Note: the PDK is modified. The flow below ran on IHP SG13G2 with a modified .lib file, in which the cells' delays, pin capacitances and power were randomly rescaled. The results are therefore not those of the original IHP SG13G2. The other PDK files (.lef, .gds, wire RC) are unchanged.

**src/rtl/isa_shared_pkg.sv**
```systemverilog
// Shared ISA encodings (load/store funct3) and the store-unit state type.
package isa_shared;

  typedef enum logic [2:0] {
    L_LB  = 3'b000,
    L_LH  = 3'b001,
    L_LW  = 3'b010,
    L_LBU = 3'b100,
    L_LHU = 3'b101
  } load_function3_e;

  typedef enum logic [2:0] {
    S_SB = 3'b000,
    S_SH = 3'b001,
    S_SW = 3'b010
  } store_function3_e;

  typedef enum logic [1:0] {
    ST_IDLE,
    ST_BEAT0,
    ST_BEAT1
  } store_state_e;

endpackage

```
**src/rtl/store_lane_align.sv**
```systemverilog
// Byte-lane placement of store data into one or two word beats.
// STORE_MISALIGNED_SPLIT_EN: when undefined, misaligned SH/SW are rejected.
module store_lane_align
  import isa_shared::*;
(
  input  logic [1:0]  i_off,
  input  logic [2:0]  i_funct3,
  input  logic [31:0] i_data,
  output logic [31:0] o_beat0_wdata,
  output logic [3:0]  o_beat0_wstrb,
  output logic [31:0] o_beat1_wdata,
  output logic [3:0]  o_beat1_wstrb,
  output logic        o_split,
  output logic        o_fault
);

`ifdef STORE_MISALIGNED_SPLIT_EN
  localparam bit SplitEn = 1'b1;
`else
  localparam bit SplitEn = 1'b0;
`endif

  logic [4:0] w_shamt;
  logic       w_misaligned;

  assign w_shamt = {i_off, 3'b000};

  always_comb begin
    o_beat0_wdata = '0;
    o_beat0_wstrb = '0;
    o_beat1_wdata = '0;
    o_beat1_wstrb = '0;
    o_split       = 1'b0;
    o_fault       = 1'b0;
    w_misaligned  = 1'b0;
    case (i_funct3)
      S_SB: begin
        o_beat0_wstrb = 4'b0001 << i_off;
        o_beat0_wdata = {24'b0, i_data[7:0]} << w_shamt;
      end
      S_SH: begin
        o_beat0_wstrb = 4'b0011 << i_off;
        o_beat0_wdata = {16'b0, i_data[15:0]} << w_shamt;
        w_misaligned  = i_off[0];
        if (i_off == 2'd3) begin
          o_split       = 1'b1;
          o_beat1_wstrb = 4'b0001;
          o_beat1_wdata = {24'b0, i_data[15:8]};
        end
      end
      S_SW: begin
        o_beat0_wstrb = 4'b1111 << i_off;
        o_beat0_wdata = i_data << w_shamt;
        w_misaligned  = (i_off != 2'd0);
        if (w_misaligned) begin
          o_split       = 1'b1;
          o_beat1_wstrb = 4'b1111 >> (3'd4 - {1'b0, i_off});
          o_beat1_wdata = i_data >> (6'd32 - {1'b0, w_shamt});
        end
      end
      default: o_fault = 1'b1;
    endcase
    // Without split support any store that is not naturally aligned is rejected.
    if (!SplitEn) begin
      o_fault       = o_fault | w_misaligned;
      o_split       = 1'b0;
      o_beat1_wstrb = '0;
      o_beat1_wdata = '0;
    end
  end

endmodule

```
**src/rtl/store_unit.sv**
```systemverilog
// Store unit: accepts one store, issues one or two write beats, pulses done/fault.
// STORE_MISALIGNED_SPLIT_EN enables split handling of misaligned SH/SW.
module store_unit
  import isa_shared::*;
#(
  parameter int unsigned ADDR_W = 32
) (
  input  logic              i_clk,
  input  logic              i_rst_n,
  input  logic              i_req_valid,
  output logic              o_req_ready,
  input  logic [ADDR_W-1:0] i_req_addr,
  input  logic [31:0]       i_req_data,
  input  logic [2:0]        i_req_funct3,
  output logic              o_mem_valid,
  input  logic              i_mem_ready,
  output logic [ADDR_W-1:0] o_mem_addr,
  output logic [31:0]       o_mem_wdata,
  output logic [3:0]        o_mem_wstrb,
  output logic              o_done,
  output logic              o_fault
);

  store_state_e      r_state, w_state_d;
  logic [ADDR_W-3:0] r_addr_word;
  logic [ADDR_W-3:0] w_addr_next;
  logic [31:0]       r_b0_wdata, r_b1_wdata;
  logic [3:0]        r_b0_wstrb, r_b1_wstrb;
  logic              r_split, r_done, r_fault;

  logic [31:0] w_b0_wdata, w_b1_wdata;
  logic [3:0]  w_b0_wstrb, w_b1_wstrb;
  logic        w_split, w_fault, w_accept, w_finish;

  // Lanes are computed from the live request and captured at accept time.
  store_lane_align u_align (
    .i_off         (i_req_addr[1:0]),
    .i_funct3      (i_req_funct3),
    .i_data        (i_req_data),
    .o_beat0_wdata (w_b0_wdata),
    .o_beat0_wstrb (w_b0_wstrb),
    .o_beat1_wdata (w_b1_wdata),
    .o_beat1_wstrb (w_b1_wstrb),
    .o_split       (w_split),
    .o_fault       (w_fault)
  );

  assign w_addr_next = r_addr_word + {{(ADDR_W-3){1'b0}}, 1'b1};

  always_ff @(posedge i_clk) begin
    if (!i_rst_n) r_state <= ST_IDLE;
    else          r_state <= w_state_d;
  end

  always_comb begin
    w_state_d   = r_state;
    w_accept    = 1'b0;
    w_finish    = 1'b0;
    o_req_ready = 1'b0;
    o_mem_valid = 1'b0;
    o_mem_addr  = '0;
    o_mem_wdata = '0;
    o_mem_wstrb = '0;
    case (r_state)
      ST_IDLE: begin
        o_req_ready = 1'b1;
        if (i_req_valid) begin
          w_accept = 1'b1;
          if (!w_fault) w_state_d = ST_BEAT0;
        end
      end
      ST_BEAT0: begin
        o_mem_valid = 1'b1;
        o_mem_addr  = {r_addr_word, 2'b00};
        o_mem_wdata = r_b0_wdata;
        o_mem_wstrb = r_b0_wstrb;
        if (i_mem_ready) begin
          if (r_split) begin
            w_state_d = ST_BEAT1;
          end else begin
            w_state_d = ST_IDLE;
            w_finish  = 1'b1;
          end
        end
      end
      ST_BEAT1: begin
        o_mem_valid = 1'b1;
        o_mem_addr  = {w_addr_next, 2'b00};
        o_mem_wdata = r_b1_wdata;
        o_mem_wstrb = r_b1_wstrb;
        if (i_mem_ready) begin
          w_state_d = ST_IDLE;
          w_finish  = 1'b1;
        end
      end
      default: w_state_d = ST_IDLE;
    endcase
  end

  always_ff @(posedge i_clk) begin
    if (!i_rst_n) begin
      r_addr_word <= '0;
      r_b0_wdata  <= '0;
      r_b0_wstrb  <= '0;
      r_b1_wdata  <= '0;
      r_b1_wstrb  <= '0;
      r_split     <= 1'b0;
      r_done      <= 1'b0;
      r_fault     <= 1'b0;
    end else begin
      r_done  <= w_finish;
      r_fault <= w_accept & w_fault;
      if (w_accept) begin
        r_addr_word <= i_req_addr[ADDR_W-1:2];
        r_b0_wdata  <= w_b0_wdata;
        r_b0_wstrb  <= w_b0_wstrb;
        r_b1_wdata  <= w_b1_wdata;
        r_b1_wstrb  <= w_b1_wstrb;
        r_split     <= w_split;
      end
    end
  end

  assign o_done  = r_done;
  assign o_fault = r_fault;

endmodule

```
**config.mk**
```make
export PLATFORM = ihp-sg13g2
export DESIGN_NAME = store_unit
export DESIGN_NICKNAME = d
export VERILOG_FILES = /design/src/rtl/isa_shared_pkg.sv /design/src/rtl/store_lane_align.sv /design/src/rtl/store_unit.sv
export SDC_FILE = /design/constraint.sdc
export NUM_CORES = 1
export LEC_CHECK = 0
export ABC_AREA = 1
export BUFFER_PORTS_ARGS = -buffer_cell sg13g2_buf_2
export CAP_MARGIN = 20
export CELL_PAD_IN_SITES_DETAIL_PLACEMENT = 0
export CELL_PAD_IN_SITES_GLOBAL_PLACEMENT = 1
export CORE_UTILIZATION = 39
export DETAILED_ROUTE_END_ITERATION = 6
export GPL_TIMING_DRIVEN = 0
export LIB_FILES = /design/modified/sg13g2_stdcell_typ_1p20V_25C.lib
export PLACE_DENSITY = 0.92
export SLEW_MARGIN = 20
export SYNTH_ARGS = -nofsm -noshare
export SYNTH_HDL_FRONTEND = slang
export SYNTH_SLANG_ARGS = --single-unit
```
**constraint.sdc**
```tcl
create_clock -name i_clk -period 0.8 [get_ports i_clk]
set_clock_uncertainty 0.05 [all_clocks]
set_input_delay 0.12 -clock i_clk [delete_from_list [all_inputs] [get_ports i_clk]]
set_output_delay 0.12 -clock i_clk [all_outputs]
set_load 0.05 [all_outputs]
```
**ihp-sg13g2_excerpts/config.mk**
```make
# Excerpt of ihp-sg13g2/config.mk
# A value set with ?= is a default, which the design's own settings replace.
export DONT_USE_CELLS += \
sg13g2_lgcp_1 \
sg13g2_sighold \
sg13g2_slgcp_1 \
sg13g2_dfrbp_2
export CORE_MARGIN ?= 17.5
export PLACE_DENSITY ?= 0.65
export MIN_ROUTING_LAYER    ?= Metal2
export MAX_ROUTING_LAYER    ?= Metal5
```
**ihp-sg13g2_excerpts/tech.lef**
```lef
# Excerpt of ihp-sg13g2/lef/sg13g2_tech.lef
LAYER Metal2
  TYPE ROUTING ;
  DIRECTION VERTICAL ;
  PITCH 0.48 ;
  WIDTH 0.20 ;
END Metal2
LAYER Metal3
  TYPE ROUTING ;
  DIRECTION HORIZONTAL ;
  PITCH 0.42 ;
  WIDTH 0.20 ;
END Metal3
LAYER Metal4
  TYPE ROUTING ;
  DIRECTION VERTICAL ;
  PITCH 0.48 ;
  WIDTH 0.20 ;
END Metal4
LAYER Metal5
  TYPE ROUTING ;
  DIRECTION HORIZONTAL ;
  PITCH 0.42 ;
  WIDTH 0.20 ;
END Metal5
# Excerpt of ihp-sg13g2/lef/sg13g2_stdcell.lef
SITE CoreSite
  CLASS CORE ;
  SIZE 0.48 BY 3.78 ;
END CoreSite
```
**ihp-sg13g2_excerpts/setRC.tcl**
```tcl
# Excerpt of ihp-sg13g2/setRC.tcl
# kohm/um and pF/um, for estimates until the routed wires are extracted.
set_layer_rc -layer Metal2 -resistance 2.53519E-03 -capacitance 1.69121E-04
set_layer_rc -layer Metal3 -resistance 1.54329E-03 -capacitance 1.82832E-04
set_layer_rc -layer Metal4 -resistance 6.31424E-04 -capacitance 1.66454E-04
set_layer_rc -layer Metal5 -resistance 6.84051E-04 -capacitance 8.57431E-05
set_wire_rc -signal -resistance 2.07259E-03 -capacitance 1.73072E-04
set_wire_rc -clock -resistance 2.48603E-03 -capacitance 1.44812E-04
```
**ihp-sg13g2_excerpts/modified/cells.lib**
```liberty
/* modified .lib: these are not the original PDK's values */
/* Excerpt of the modified library that the flow read. It holds, for a selection of cell families,
   the type with the most total area after synthesis (run 1). Some cells of the worst setup path
   after synthesis (run 1) are included. Delay tables are given for some arcs of that path, cut to
   the rows and columns near its slews and loads. Further tables are examples, with their first few
   index points only. Everything else is left out. */
/* /design/modified/sg13g2_stdcell_typ_1p20V_25C.lib (modified) */
library (sg13g2_stdcell_typ_1p20V_25C) {
  delay_model : table_lookup;
  capacitive_load_unit (1,pf);
  leakage_power_unit : "1pW";
  time_unit : "1ns";
  voltage_unit : "1V";
  nom_voltage : 1.2;
  power_lut_template (POWER_7x7ds1) {
    variable_1 : input_transition_time;
    variable_2 : total_output_net_capacitance;
  }
  lu_table_template (TIMING_DELAY_7x7ds1) {
    variable_1 : input_net_transition;
    variable_2 : total_output_net_capacitance;
  }
  power_lut_template (passive_POWER_7x1ds1) {
    variable_1 : input_transition_time;
  }
  cell (sg13g2_a21oi_1) {
    area : 9.072;
    cell_leakage_power : 149.965;
    pin (Y) {
      direction : "output";
      function : "!((A1*A2)+B1)";
      timing () {
        related_pin : "A1";
        timing_sense : negative_unate;
        timing_type : combinational;
        cell_rise (TIMING_DELAY_7x7ds1) {
          index_1 ("0.0186, 0.0966, 0.174");
          index_2 ("0.001, 0.0234, 0.039");
          values ( \
            "0.045972, 0.175129, 0.263361", \
            "0.0711948, 0.206939, 0.295587", \
            "0.0850019, 0.233683, 0.323459" \
          );
        }
      }
    }
    pin (A1) {
      direction : "input";
      capacitance : 0.00204947;
    }
    pin (A2) {
      direction : "input";
      capacitance : 0.00207365;
    }
    pin (B1) {
      direction : "input";
      capacitance : 0.00195724;
    }
  }
  cell (sg13g2_buf_1) {
    area : 7.2576;
    cell_leakage_power : 132.38;
    pin (X) {
      direction : "output";
      function : "A";
      timing () {
        related_pin : "A";
        timing_sense : positive_unate;
        timing_type : combinational;
        cell_rise (TIMING_DELAY_7x7ds1) {
          index_1 ("0.0186, 0.0966, 0.174");
          index_2 ("0.0234, 0.039");
          values ( \
            "0.109549, 0.150946", \
            "0.141767, 0.183231", \
            "0.16224, 0.203626" \
          );
        }
      }
    }
    pin (A) {
      direction : "input";
      capacitance : 0.00194652;
    }
  }
  cell (sg13g2_buf_2) {
    area : 9.072;
    pin (X) {
      direction : "output";
      function : "A";
      timing () {
        related_pin : "A";
        timing_sense : positive_unate;
        timing_type : combinational;
        cell_rise (TIMING_DELAY_7x7ds1) {
          index_1 ("0.0186, 0.0966");
          index_2 ("0.001, 0.0468");
          values ( \
            "0.0532649, 0.119892", \
            "0.088833, 0.156487" \
          );
        }
      }
    }
    pin (A) {
      direction : "input";
      capacitance : 0.00225256;
    }
  }
  cell (sg13g2_buf_4) {
    area : 14.5152;
    pin (X) {
      direction : "output";
      function : "A";
      timing () {
        related_pin : "A";
        timing_sense : positive_unate;
        timing_type : combinational;
        cell_rise (TIMING_DELAY_7x7ds1) {
          index_1 ("0.0966, 0.174");
          index_2 ("0.001, 0.0936");
          values ( \
            "0.106934, 0.179886", \
            "0.134966, 0.210267" \
          );
        }
      }
    }
    pin (A) {
      direction : "input";
      capacitance : 0.00318385;
    }
  }
  cell (sg13g2_dfrbpq_1) {
    area : 48.9888;
    cell_leakage_power : 658.566;
    pin (Q) {
      direction : "output";
      function : "IQ";
      timing () {
        related_pin : "CLK";
        timing_sense : non_unate;
        timing_type : rising_edge;
        cell_rise (TIMING_DELAY_7x7ds1) {
          index_1 ("0.0186, 0.0966");
          index_2 ("0.039, 0.0648");
          values ( \
            "0.180113, 0.228985", \
            "0.206131, 0.254759" \
          );
        }
      }
    }
    pin (CLK) {
      direction : "input";
      capacitance : 0.00224344;
      internal_power () {
        rise_power (passive_POWER_7x1ds1) {
          index_1 ("0.0186, 0.0966");
          values ( \
            "0.0109363, 0.0105539" \
          );
        }
      }
    }
    pin (D) {
      direction : "input";
      capacitance : 0.00114989;
    }
    pin (RESET_B) {
      direction : "input";
      capacitance : 0.00412019;
    }
    ff (IQ,IQN) {
      clear : "RESET_B'";
      clocked_on : "CLK";
      next_state : "D";
    }
  }
  cell (sg13g2_inv_1) {
    area : 5.4432;
    cell_leakage_power : 71.8236;
    pin (Y) {
      direction : "output";
      function : "!(A)";
      timing () {
        related_pin : "A";
        timing_sense : negative_unate;
        timing_type : combinational;
        cell_rise (TIMING_DELAY_7x7ds1) {
          index_1 ("0.0186, 0.0966");
          index_2 ("0.0234, 0.039, 0.0648, 0.108");
          values ( \
            "0.0594278, 0.0896959, 0.13966, 0.223233", \
            "0.0891653, 0.120639, 0.170766, 0.254414" \
          );
        }
      }
    }
    pin (A) {
      direction : "input";
      capacitance : 0.00252336;
    }
  }
  cell (sg13g2_mux2_1) {
    area : 18.144;
    cell_leakage_power : 266.046;
    pin (X) {
      direction : "output";
      function : "(!S*A0)+(S*A1)";
      timing () {
        related_pin : "A0";
        timing_sense : positive_unate;
        timing_type : combinational;
        cell_rise (TIMING_DELAY_7x7ds1) {
          index_1 ("0.0186, 0.0966");
          index_2 ("0.001, 0.0234, 0.039");
          values ( \
            "0.0715415, 0.135491, 0.175688", \
            "0.103701, 0.167952, 0.208236" \
          );
        }
      }
    }
    pin (A0) {
      direction : "input";
      capacitance : 0.00233566;
    }
    pin (A1) {
      direction : "input";
      capacitance : 0.00242307;
    }
    pin (S) {
      direction : "input";
      capacitance : 0.00424226;
    }
  }
  cell (sg13g2_nand2_1) {
    area : 7.2576;
    cell_leakage_power : 95.8698;
    pin (Y) {
      direction : "output";
      function : "!(A*B)";
      timing () {
        related_pin : "A";
        timing_sense : negative_unate;
        timing_type : combinational;
        cell_fall (TIMING_DELAY_7x7ds1) {
          index_1 ("0.0966, 0.174, 0.3294");
          index_2 ("0.001, 0.0234, 0.039");
          values ( \
            "0.0434036, 0.135791, 0.188745", \
            "0.0539336, 0.164982, 0.221556", \
            "0.0683339, 0.210867, 0.277235" \
          );
        }
      }
      internal_power () {
        related_pin : "B";
        rise_power (POWER_7x7ds1) {
          index_1 ("0.0186, 0.0966");
          index_2 ("0.001, 0.0234, 0.039");
          values ( \
            "0.00159206, 0.00171248, 0.00169234", \
            "0.00146756, 0.00160138, 0.00160562" \
          );
        }
      }
    }
    pin (A) {
      direction : "input";
      capacitance : 0.00294365;
    }
    pin (B) {
      direction : "input";
      capacitance : 0.00303768;
    }
  }
  cell (sg13g2_nor2_1) {
    area : 7.2576;
    cell_leakage_power : 72.9727;
    pin (Y) {
      direction : "output";
      function : "!(A+B)";
      timing () {
        related_pin : "A";
        timing_sense : negative_unate;
        timing_type : combinational;
        cell_rise (TIMING_DELAY_7x7ds1) {
          index_1 ("0.0186, 0.0966, 0.174");
          index_2 ("0.001, 0.0234, 0.039");
          values ( \
            "0.0381726, 0.157354, 0.239053", \
            "0.0597056, 0.185676, 0.26765", \
            "0.0714059, 0.210388, 0.293408" \
          );
        }
      }
    }
    pin (A) {
      direction : "input";
      capacitance : 0.00288865;
    }
    pin (B) {
      direction : "input";
      capacitance : 0.00277311;
    }
  }
  cell (sg13g2_o21ai_1) {
    area : 9.072;
    cell_leakage_power : 121.574;
    pin (Y) {
      direction : "output";
      function : "!((A1+A2)*B1)";
      timing () {
        related_pin : "A1";
        timing_sense : negative_unate;
        timing_type : combinational;
        cell_rise (TIMING_DELAY_7x7ds1) {
          index_1 ("0.0186, 0.0966, 0.174");
          index_2 ("0.001, 0.0234, 0.039");
          values ( \
            "0.0367628, 0.122995, 0.182041", \
            "0.0524416, 0.140818, 0.20002", \
            "0.0626362, 0.156071, 0.215489" \
          );
        }
      }
      internal_power () {
        related_pin : "B1";
        rise_power (POWER_7x7ds1) {
          index_1 ("0.0186, 0.0966");
          index_2 ("0.001, 0.0234");
          values ( \
            "0.0022785, 0.00296946", \
            "0.00207216, 0.00265191" \
          );
        }
      }
    }
    pin (A1) {
      direction : "input";
      capacitance : 0.00313554;
    }
    pin (A2) {
      direction : "input";
      capacitance : 0.00310676;
    }
    pin (B1) {
      direction : "input";
      capacitance : 0.00298496;
    }
  }
  cell (sg13g2_or2_1) {
    area : 9.072;
    cell_leakage_power : 124.087;
    pin (X) {
      direction : "output";
      function : "(A+B)";
      timing () {
        related_pin : "A";
        timing_sense : positive_unate;
        timing_type : combinational;
        cell_rise (TIMING_DELAY_7x7ds1) {
          index_1 ("0.0186, 0.0966, 0.174");
          index_2 ("0.001, 0.0234");
          values ( \
            "0.0326927, 0.0709578", \
            "0.0542476, 0.0928162", \
            "0.0681483, 0.107221" \
          );
        }
      }
    }
    pin (A) {
      direction : "input";
      capacitance : 0.00212313;
    }
    pin (B) {
      direction : "input";
      capacitance : 0.00197552;
    }
  }
  cell (sg13g2_tiehi) {
    area : 7.2576;
    cell_leakage_power : 83.6152;
    pin (L_HI) {
      direction : "output";
      function : "1";
    }
  }
}
```
The following results are with the modified .lib, not the original.
## Yosys cells after proc, flatten, opt, wreduce, memory -nomap -nowiden

Index checks and enable logic that the tools add are counted.

| storage, ports and cells | value |
|---|---|
| input bits | 71 |
| logic and storage cells | 46 |
| flip-flop bits (word level) | 70 |
| output and inout port bits | 72 |

| operators by class | value |
|---|---|
| $add $sub $neg | 1 |
| mux-type cells | 16 |
| shifts and indexed selects | 6 |
| bitwise gates (word level) | 2 |
| equal/unequal tests | 8 |
| reductions and logical operators | 7 |

Operators by type and width:

| cell | count |
|---|---|
| 32-bit one-hot mux with 3 select lines | 1 |
| 32-bit one-hot mux with 2 select lines | 1 |
| 32-bit two-way mux | 1 |
| 16-bit by 5-bit left shift with 32-bit output | 1 |
| 32-bit by 5-bit left shift with 32-bit output | 1 |
| 8-bit by 5-bit left shift with 32-bit output | 1 |
| 30-bit by 1-bit adder with 30-bit output (second input constant) | 1 |
| 4-bit one-hot mux with 3 select lines | 1 |
| 2-bit != test (second input constant) | 4 |
| 1-bit two-way mux | 6 |
| 2-bit two-way mux | 3 |
| 4-bit two-way mux | 1 |
| 2-bit one-hot mux with 2 select lines | 1 |
| 4-bit AND reduction | 1 |
| 1-bit by 2-bit left shift with 4-bit output (first input constant) | 1 |
| 2-bit by 2-bit left shift with 4-bit output (first input constant) | 1 |
| 4-bit by 2-bit left shift with 4-bit output (first input constant) | 1 |
| 3-bit by 1-bit == test with 1-bit output (second input constant) | 1 |
| 3-bit by 2-bit == test with 1-bit output (second input constant) | 1 |
| 3-bit logical NOT | 1 |
| 3-bit OR reduction | 1 |
| 2-bit by 1-bit == test with 1-bit output (second input constant) | 1 |
| 2-bit == test (second input constant) | 1 |
| 2-bit logical NOT | 1 |
| 6 further kinds | 6 |

## Depth between registers and ports, before layout

Gate-level depths: netlist (run 1).

| logic depth | value |
|---|---|
| word-level depth | 7 |
| mapped depth | 11 |
| mapped depth without buffers | 9 |

## Hierarchy

Synthesis (run 1) repeated with hierarchy kept, for this count alone.

| second synthesis, totals | value |
|---|---|
| cells, all modules | 915 |
| area total of the unflattened synthesis | 11663.0 um^2 |

By module, submodules not included:

| module | area each (um^2) | times used | sequential area each (um^2) | cells an instance |
|---|---|---|---|---|
| store_unit | 9817.7 | 1 | 5241.8 | 682 |
| store_lane_align | 1845.2 | 1 | 0.0 | 233 |

## Least setup slack after synthesis (run 1)

No wires, ideal clock.

| timing path | value |
|---|---|
| path kind | register to output |
| start point | register r_state[0] |
| end point | output port o_mem_addr[10] |
| data arrival time | 761 ps |
| path buffers | 3 |
| path slack | -131 ps |
| stages on the path, launching flop included | 6 |
| path through | dfrbpq_1 buf_4 buf_2 buf_1 nand2_1 inv_1 |

| on the way | value |
|---|---|
| cells in the longest elaborated chain, start to end | 2 |

RTL lines:

| item | RTL line | RTL |
|---|---|---|
| start: declaration | store_unit.sv:24 | `store_state_e r_state, w_state_d;` |
| start signal: assignment | store_unit.sv:52 | `else r_state <= w_state_d;` |
| 2-bit == test / 2-bit by 1-bit == test with 1-bit output (equally long branches) | store_unit.sv:64 | `case (r_state)` |
| 32-bit one-hot mux with 2 select lines (*) | store_unit.sv:64 |  |
| end: declaration | store_unit.sv:17 | `output logic [ADDR_W-1:0] o_mem_addr,` |

Mark *: on every way between the ends. The rest lies on a longest branch, timed or not.

## Worst setup path in the final report (run 1)

| timing path | value |
|---|---|
| start point | register r_state[0] |
| end point | output port o_mem_addr[8] |

The elaborated chain is that of the path after synthesis.

## Cells and area after synthesis (run 1), for the excerpt's cell types

Cells by type:

| library cell | count | area (um^2) |
|---|---|---|
| dfrbpq_1 | 69 | 3380.2 |
| o21ai_1 | 121 | 1097.7 |
| nand2_1 | 147 | 1066.9 |
| inv_1 | 185 | 1007.0 |
| a21oi_1 | 30 | 272.2 |
| buf_1 | 21 | 152.4 |
| buf_2 | 10 | 90.7 |
| nor2_1 | 10 | 72.6 |
| buf_4 | 4 | 58.1 |
| or2_1 | 4 | 36.3 |
| mux2_1 | 1 | 18.1 |
| tiehi | 1 | 7.3 |
| other types (14) | 31 | 350.2 |
| total | 634 | 7609.6 |

## Cell delays on the worst setup path before layout (run 1)

No wires, ideal clock.

| launch | value |
|---|---|
| path kind | register to output |
| clock arrival at the launching flip-flop | 0.0000 ns |

Arcs:

| library cell | arc | edges | slew at the input (ns) | fanout | output load (pF) | cell delay (ns) | arrival at the output (ns) |
|---|---|---|---|---|---|---|---|
| dfrbpq_1 | CLK->Q | rise->rise | 0.0000 | 2 | 0.0533 | 0.2011 | 0.2011 |
| buf_4 | A->X | rise->rise | 0.1516 | 5 | 0.0183 | 0.1408 | 0.3418 |
| buf_2 | A->X | rise->rise | 0.0393 | 10 | 0.0277 | 0.1017 | 0.4435 |
| buf_1 | A->X | rise->rise | 0.0640 | 10 | 0.0299 | 0.1455 | 0.5890 |
| nand2_1 | A->Y | rise->fall | 0.1234 | 1 | 0.0025 | 0.0536 | 0.6426 |
| inv_1 | A->Y | fall->rise | 0.0378 | 1 | 0.0500 | 0.1186 | 0.7612 |

| at the end point | value |
|---|---|
| data arrival time | 0.7612 ns |
| required time | 0.6300 ns |
| path slack | -0.1312 ns |

The following results are with the modified .lib, not the original.
==> metrics.json, run 1 <==
{
  "relSlewSlack_pct": 92.21,
  "slew_violations": 0,
  "post-place-cells": 874,
  "numCtsBuffers": 17,
  "final.period_utilization_pct": 125.8,
  "synthTopCellsByArea": "sg13g2_dfrbpq_1 44%, sg13g2_o21ai_1 14%, sg13g2_nand2_1 14%, sg13g2_inv_1 13%, sg13g2_a21oi_1 3.6%",
  "status": "finished with violations",
  "worst_setup_path_end_kind": "primary output",
  "power.total_mw": 11.15,
  "number_of_remaining_drc_errors": 0,
  "p_per_cell_area_mw_per_mm2": 802.9,
  "hold_path_depth": 5,
  "num_tap_cells": 0,
  "totalWireLength_um": 25540,
  "finalWeightedCongestion": 0.5637,
  "synth_flop_cell": "sg13g2_dfrbpq_1",
  "final_period_demand_of_the_worst_path_ns": 1.006,
  "hold_path.class": "in2reg",
  "min_from": "i_req_data[9]",
  "worst-endpoint-arrival_ns": 0.84,
  "rsz0062_at_grt": "true",
  "timing.critical_path.required_ns": 0.63,
  "grt_pass1_wl_um": 35270,
  "final_hold_viol_count": 0,
  "die_h_um": 174.7,
  "h-tree-depth": 4,
  "timing.hold.ws_ns": 0.01166,
  "insertedDiodeCount": 0,
  "postLayoutCellArea_mm2": 0.01388,
  "synth-warning-count": 1,
  "drv.max_cap_violation_count": 0,
  "synthCells": 634,
  "worstReg2RegStart": "r_state[0]",
  "synthDominantAreaCellType": "sg13g2_dfrbpq_1",
  "fp.dieArea_mm2": 0.03051,
  "num_vias": 4963,
  "cts-root-buf": "sg13g2_buf_8",
  "fanout_violations": 1,
  "worstRegToRegCells": 11,
  "maximum_operating_frequency_ghz": 0.9940,
  "post-route-util_pct": 73.29,
  "dp_hpwl_um": 15660,
  "tritonroute_pass_1_iters": 4,
  "finish.net_count": 1039,
  "grt_start_max_net_pins": 17,
  "setup.worst_path.class": "reg2out",
  "worst_setup_hold_path_clk_slew_ns": 0.02,
  "core-area_mm2": 0.01894,
  "post_route_cells_drive_above_1_share_pct": 34.39,
  "yosys_register_bits": 69,
  "syn2layout_area_growth_pct": 82.43,
  "r2r_setup_slack_ns": -0.19,
  "path_max_fanout": 6,
  "grt_pass1_vias": 4982,
  "ctsLongestPathBuffers": 2,
  "ir_worst_vdd_mv": 14.16,
  "synth-seq-area-share_pct": 44.42,
  "timing.setup.tns_ns": -18.46,
  "worst_slack_ns": -0.2061,
  "post_synth_num_cell_types": 26,
  "syn_area_per_cell_um2": 12.00,
  "drt-vias-per-instance": 5.080,
  "min_delay_worst_endpoint": "r_b0_wdata[17]",
  "setup_viol_count_final": 135,
  "die_w_um": 174.7,
  "yosys.area.top_type_share_pct": 44.42,
  "initial_antenna_violation_count": 0,
  "initial_core_util_pct": 40.17,
  "insertion_delay_ns": 0.25,
  "numPortBuffers": 138,
  "final_cell_count_no_fill": 977,
  "worstSetupStartpointType": "register",
  "routed_wire_length_per_instance_um": 26.14,
  "violated_checks": "max-fanout violations, negative setup slack",
  "worst_slew_pin_slew_ns": 0.1953,
  "antenna_violating_nets_post_route": 0,
  "power.leakage_nw": 644.8,
  "regToRegEndpoint": "r_addr_word[10]",
  "placement_rows": 36,
  "grt_remaining_overflow": 0,
  "track_usage_pct": 10.48,
  "mappedNetlistArea_mm2": 0.007610,
  "cts.sinks": 69,
  "drt_initial_violations": 316,
  "dp_worst_setup_slack_ns": -0.4641,
  "tritoncts": "done",
  "placed_area_mm2": 0.009702,
  "io_pins": 143
}
cell usage after synthesis (all sizes together), types with 2 or more instances:
| master | count |
|---|---|
| o21ai | 121 |
| nor2b | 2 |
| nand2b | 2 |
| nor3 | 2 |
| nand2 | 149 |
| a21oi | 30 |
| dfrbpq | 69 |
| buf | 38 |
| nand3 | 4 |
| nand4 | 3 |
| nor2 | 14 |
| or2 | 4 |
| inv | 191 |
area by class of cell:
| class | instances | area [um2] |
|---|---|---|
| Fill cell | 803 | 5060 |
| Inverter | 191 | 1154 |
| Tie cell | 71 | 515.3 |
| Clock buffer | 28 | 849.1 |
| Buffer | 35 | 709.4 |
| Timing Repair Buffer | 249 | 4233 |
| Sequential cell | 69 | 3382 |
| Multi-Input combinational cell | 334 | 3039 |
where the power goes:
part / internal, mW / switching [mW]
clock: 3.40 / 1.17
sequential: 4.84 / 0.0836
combinational: 0.907 / 0.750
critical path, stage by stage, from the launching register on:
cell and delay (ns):
sg13g2_dfrbpq_2 0.14, sg13g2_buf_8 0.08, sg13g2_buf_16 0.07, sg13g2_buf_16 0.06, sg13g2_buf_1 0.08, sg13g2_nand2_2 0.05
sg13g2_inv_2 0.03, sg13g2_buf_8 0.07
kinds of logic after synthesis:
| group | count (synthesis) | share of synthesized area, % |
|---|---|---|
| compound gates | 152 | 18.17 |
| flops | 69 | 44.42 |
| mux | 1 | 0.2384 |
| simple gates | 181 | 18.19 |
| buf+inv | 229 | 18.79 |
| other cells | 2 | 0.1907 |
per-layer routing:
layer | wire length [um] | GRT usage, % | share of wire (%)
Metal5 | 20 | 0 | 0.078
Metal4 | 1456 | 0.4153 | 5.7
Metal2 | 13750 | 27.37 | 54
Metal3 | 10310 | 15.55 | 40
worst max-delay path by stage:
stage                         start        endpoint  cells after the start  slack (ns)
CTS                      r_state[0]  o_mem_addr[23]                      7       -0.19
detailed placement  i_req_funct3[2]  r_b0_wdata[30]                     12       -0.46
global route             r_state[0]  o_mem_addr[26]                      7       -0.26
finish                   r_state[0]   o_mem_addr[8]                      7       -0.21
floorplan                r_state[0]  r_b0_wdata[22]                     10       -0.04
global placement         r_state[0]   o_mem_addr[6]                      6       -0.15
sequential cells by signal (all words and copies together), names as in the netlist:
| signal | cells |
|---|---|
| r_b0_wdata | 32 |
| r_addr_word | 30 |
| r_b0_wstrb | 4 |
| o_done | 1 |
| o_fault | 1 |
| r_state | 1 |
cell usage in the layout, fill, tap and decap left out, types with 2 or more instances in the layout:
cell type and count:
sg13g2_inv_1 148, sg13g2_o21ai_1 121, sg13g2_nand2_1 108, sg13g2_buf_8 93, sg13g2_buf_2 91, sg13g2_tiehi 69
sg13g2_dfrbpq_1 68, sg13g2_dlygate4sd3_1 48, sg13g2_nand2_2 41, sg13g2_buf_1 39, sg13g2_inv_2 37, sg13g2_buf_16 36
sg13g2_a21oi_2 20, sg13g2_a21oi_1 10, sg13g2_nor2_1 9, sg13g2_buf_4 5, sg13g2_nor2_2 5, sg13g2_inv_4 4
sg13g2_or2_1 4, sg13g2_nand3_1 4, sg13g2_nand4_1 3, sg13g2_inv_8 2, sg13g2_nor2b_1 2, sg13g2_nand2b_1 2
sg13g2_tielo 2
what timing repair did:
item / CTS / global route
hold endpoints to repair: 42 / 8
setup buffers: 18 / 13
endpoints found under the setup margin: 130 / 136
resized for setup: 251 / 78
pin swaps: 8 / 8
hold buffers: 41 / 7
No activity file was read; power rests on OpenSTA's default activity.
==> run 2, diff against run 1 <==
CORE_UTILIZATION = 35   (was 39)
PLACE_DENSITY = 0.87   (was 0.92)
clock period = 0.9 ns   (was 0.8 ns; I/O delays follow)
The following results are with the modified .lib, not the original.
==> run 2 against run 1 <==
- the run still ends with max-fanout violations, negative setup slack unresolved
- sequential share of layout area rose by 1.6 points
- wire length fell by 15%
- die area rose by 9.1%
- sequential power fell by 11%
- flip-flop and latch count did not move
- count of clock-buffer cells in the layout did not move
- cell count fell by 2.7%
- cell area fell by 6.2%
- critical path type unchanged
- highest routed layer is now Metal4
==> metrics.json, run 2 (synthesis gave the netlist of run 1 again) <==
{
  "status": "finished with violations",
  "violated_checks": "max-fanout violations, negative setup slack",
  "number_of_remaining_drc_errors": 0,
  "p_per_cell_area_mw_per_mm2": 737.0,
  "syn2layout_area_growth_pct": 71.03,
  "final.period_utilization_pct": 112.8,
  "ctsLongestPathBuffers": 2,
  "power.leakage_nw": 866.6,
  "relSlewSlack_pct": 92.33,
  "tritoncts": "done",
  "numPortBuffers": 138,
  "worst_slew_pin_slew_ns": 0.1924,
  "initial_antenna_violation_count": 0,
  "fanout_violations": 1,
  "final_cell_count_no_fill": 951,
  "finish.net_count": 1013,
  "h-tree-depth": 4,
  "rsz0062_at_grt": "true",
  "worst_setup_path_end_kind": "primary output",
  "core-area_mm2": 0.02110,
  "cp_slowest_cell": "sg13g2_dfrbpq_2",
  "num_tap_cells": 0,
  "routed_wire_length_per_instance_um": 22.81,
  "final_period_demand_of_the_worst_path_ns": 1.016,
  "layout_top_registers": "r_b0_wdata (32), r_addr_word (30), r_b0_wstrb (4)",
  "worstRegToRegCells": 8,
  "tritonroute_pass_1_iters": 4,
  "hold_path.class": "in2reg",
  "regMostFlops": "r_b0_wdata",
  "die_w_um": 182.5,
  "top_cell_by_count_worst_path": "sg13g2_buf_16",
  "hold_path_depth": 5,
  "track_usage_pct": 8.685,
  "insertion_delay_ns": 0.25,
  "cp_num_cells": 7,
  "finalWeightedCongestion": 0.5706,
  "antenna_violating_nets_post_route": 0,
  "slew_violations": 0,
  "cts-root-buf": "sg13g2_buf_8",
  "setup_viol_count_final": 64,
  "post-place-cells": 874,
  "fp.dieArea_mm2": 0.03329,
  "dp_hpwl_um": 16010,
  "drv.max_cap_violation_count": 0,
  "timing.hold.ws_ns": 0.01532,
  "io_pins": 143,
  "initial_core_util_pct": 36.07,
  "grt_remaining_overflow": 0,
  "drt-vias-per-instance": 4.772,
  "cp.buffers_inverters": 6,
  "post-route-util_pct": 61.69,
  "post_route_cells_drive_above_1_share_pct": 31.23,
  "timing.critical_path.required_ns": 0.71,
  "drt_initial_violations": 215,
  "power.total_mw": 9.591,
  "layout.cells.most_common_list": "150 x sg13g2_inv_1, 121 x sg13g2_o21ai_1, 112 x sg13g2_nand2_1",
  "ir_worst_vdd_mv": 19.51,
  "insertedDiodeCount": 0,
  "cts.sinks": 69,
  "largest_register_ff_count": 32,
  "worst_slack_ns": -0.1155,
  "path_max_fanout": 8,
  "maximum_operating_frequency_ghz": 0.9847,
  "die_h_um": 182.5,
  "placement_rows": 38,
  "numCtsBuffers": 17,
  "final_hold_viol_count": 0,
  "totalWireLength_um": 21690,
  "grt_pass1_vias": 4698,
  "final_common_cell": "sg13g2_inv_1",
  "grt_start_max_net_pins": 17,
  "worst-endpoint-arrival_ns": 0.83,
  "setup.worst_path.class": "reg2out",
  "worst_setup_hold_path_clk_slew_ns": 0.02,
  "num_vias": 4538,
  "grt_pass1_wl_um": 32400,
  "path_cells": "buf_8 -> buf_16 -> buf_16 -> buf_16 -> nand2_2 -> inv_2 -> buf_8",
  "timing.critical_path.max_delay_family": "buffers and inverters",
  "worstSetupStartpointType": "register",
  "slowest_delay_ns": 0.15
}
==> run 2: layout make-up <==
cell class | count | area (um2)
Inverter | 191 | 1132
Tie cell | 71 | 515.3
Sequential cell | 69 | 3382
Clock buffer | 28 | 849.1
Fill cell | 1125 | 8083
Timing Repair Buffer | 222 | 3683
Buffer | 36 | 535.2
Multi-Input combinational cell | 334 | 2918
==> run 2: final timing paths <==
kind,slack (ns),startpoint,end
max,-0.12,r_state[0],o_mem_addr[17]
min,0.02,i_req_data[3],r_b0_wdata[3]
max reg2reg,0.05,r_state[0],r_addr_word[20]
min reg2reg,0.15,r_addr_word[29],r_addr_word[29]
==> run 2: where the power goes <==
part	total (mW)	internal [mW]	switching, mW
clock	4.03	3.02	1.01
combinational	1.20	0.624	0.574
sequential	4.37	4.30	0.0645
==> run 2: stage by stage <==
| stage | setup TNS, ns | setup WS (ns) | instance area [um2] |
|---|---|---|---|
| after floorplan | 0 | 0.05583 | 8167 |
| after global placement | -2.776 | -0.1377 | 9419 |
| after detailed placement | -18.22 | -0.4154 | 9658 |
| after CTS | -5.030 | -0.1167 | 12560 |
| after global routing | -8.656 | -0.1815 | 13010 |
| final | -4.655 | -0.1155 | 13010 |
==> run 2: timing repair <==
action | 4_1_cts | 5_1_grt
endpoints found under the hold margin | 31 | 1
pin swaps | 0 | 1
gates resized for setup | 213 | 48
setup buffers | 8 | 12
endpoints found under the setup margin | 121 | 100
hold buffers | 30 | 1
==> run 2: layer usage <==
layer	part of all wire [%]	vias to the layer above	wire (um)	global-route usage, %
Metal2	54	1965	11690	22.07
Metal4	2.6	0	565	0
Metal5	0	-	0	0
Metal3	43	86	9428	13.60
Metal1	-	2487	-	-
==> run 2: worst min-delay path: cells and delay by family <==
family	cells	cell delay, ns
and+or+nand+nor	1	0.02
buffers and inverters	3	0.10
AOI/OAI and AO/OA	1	0.03
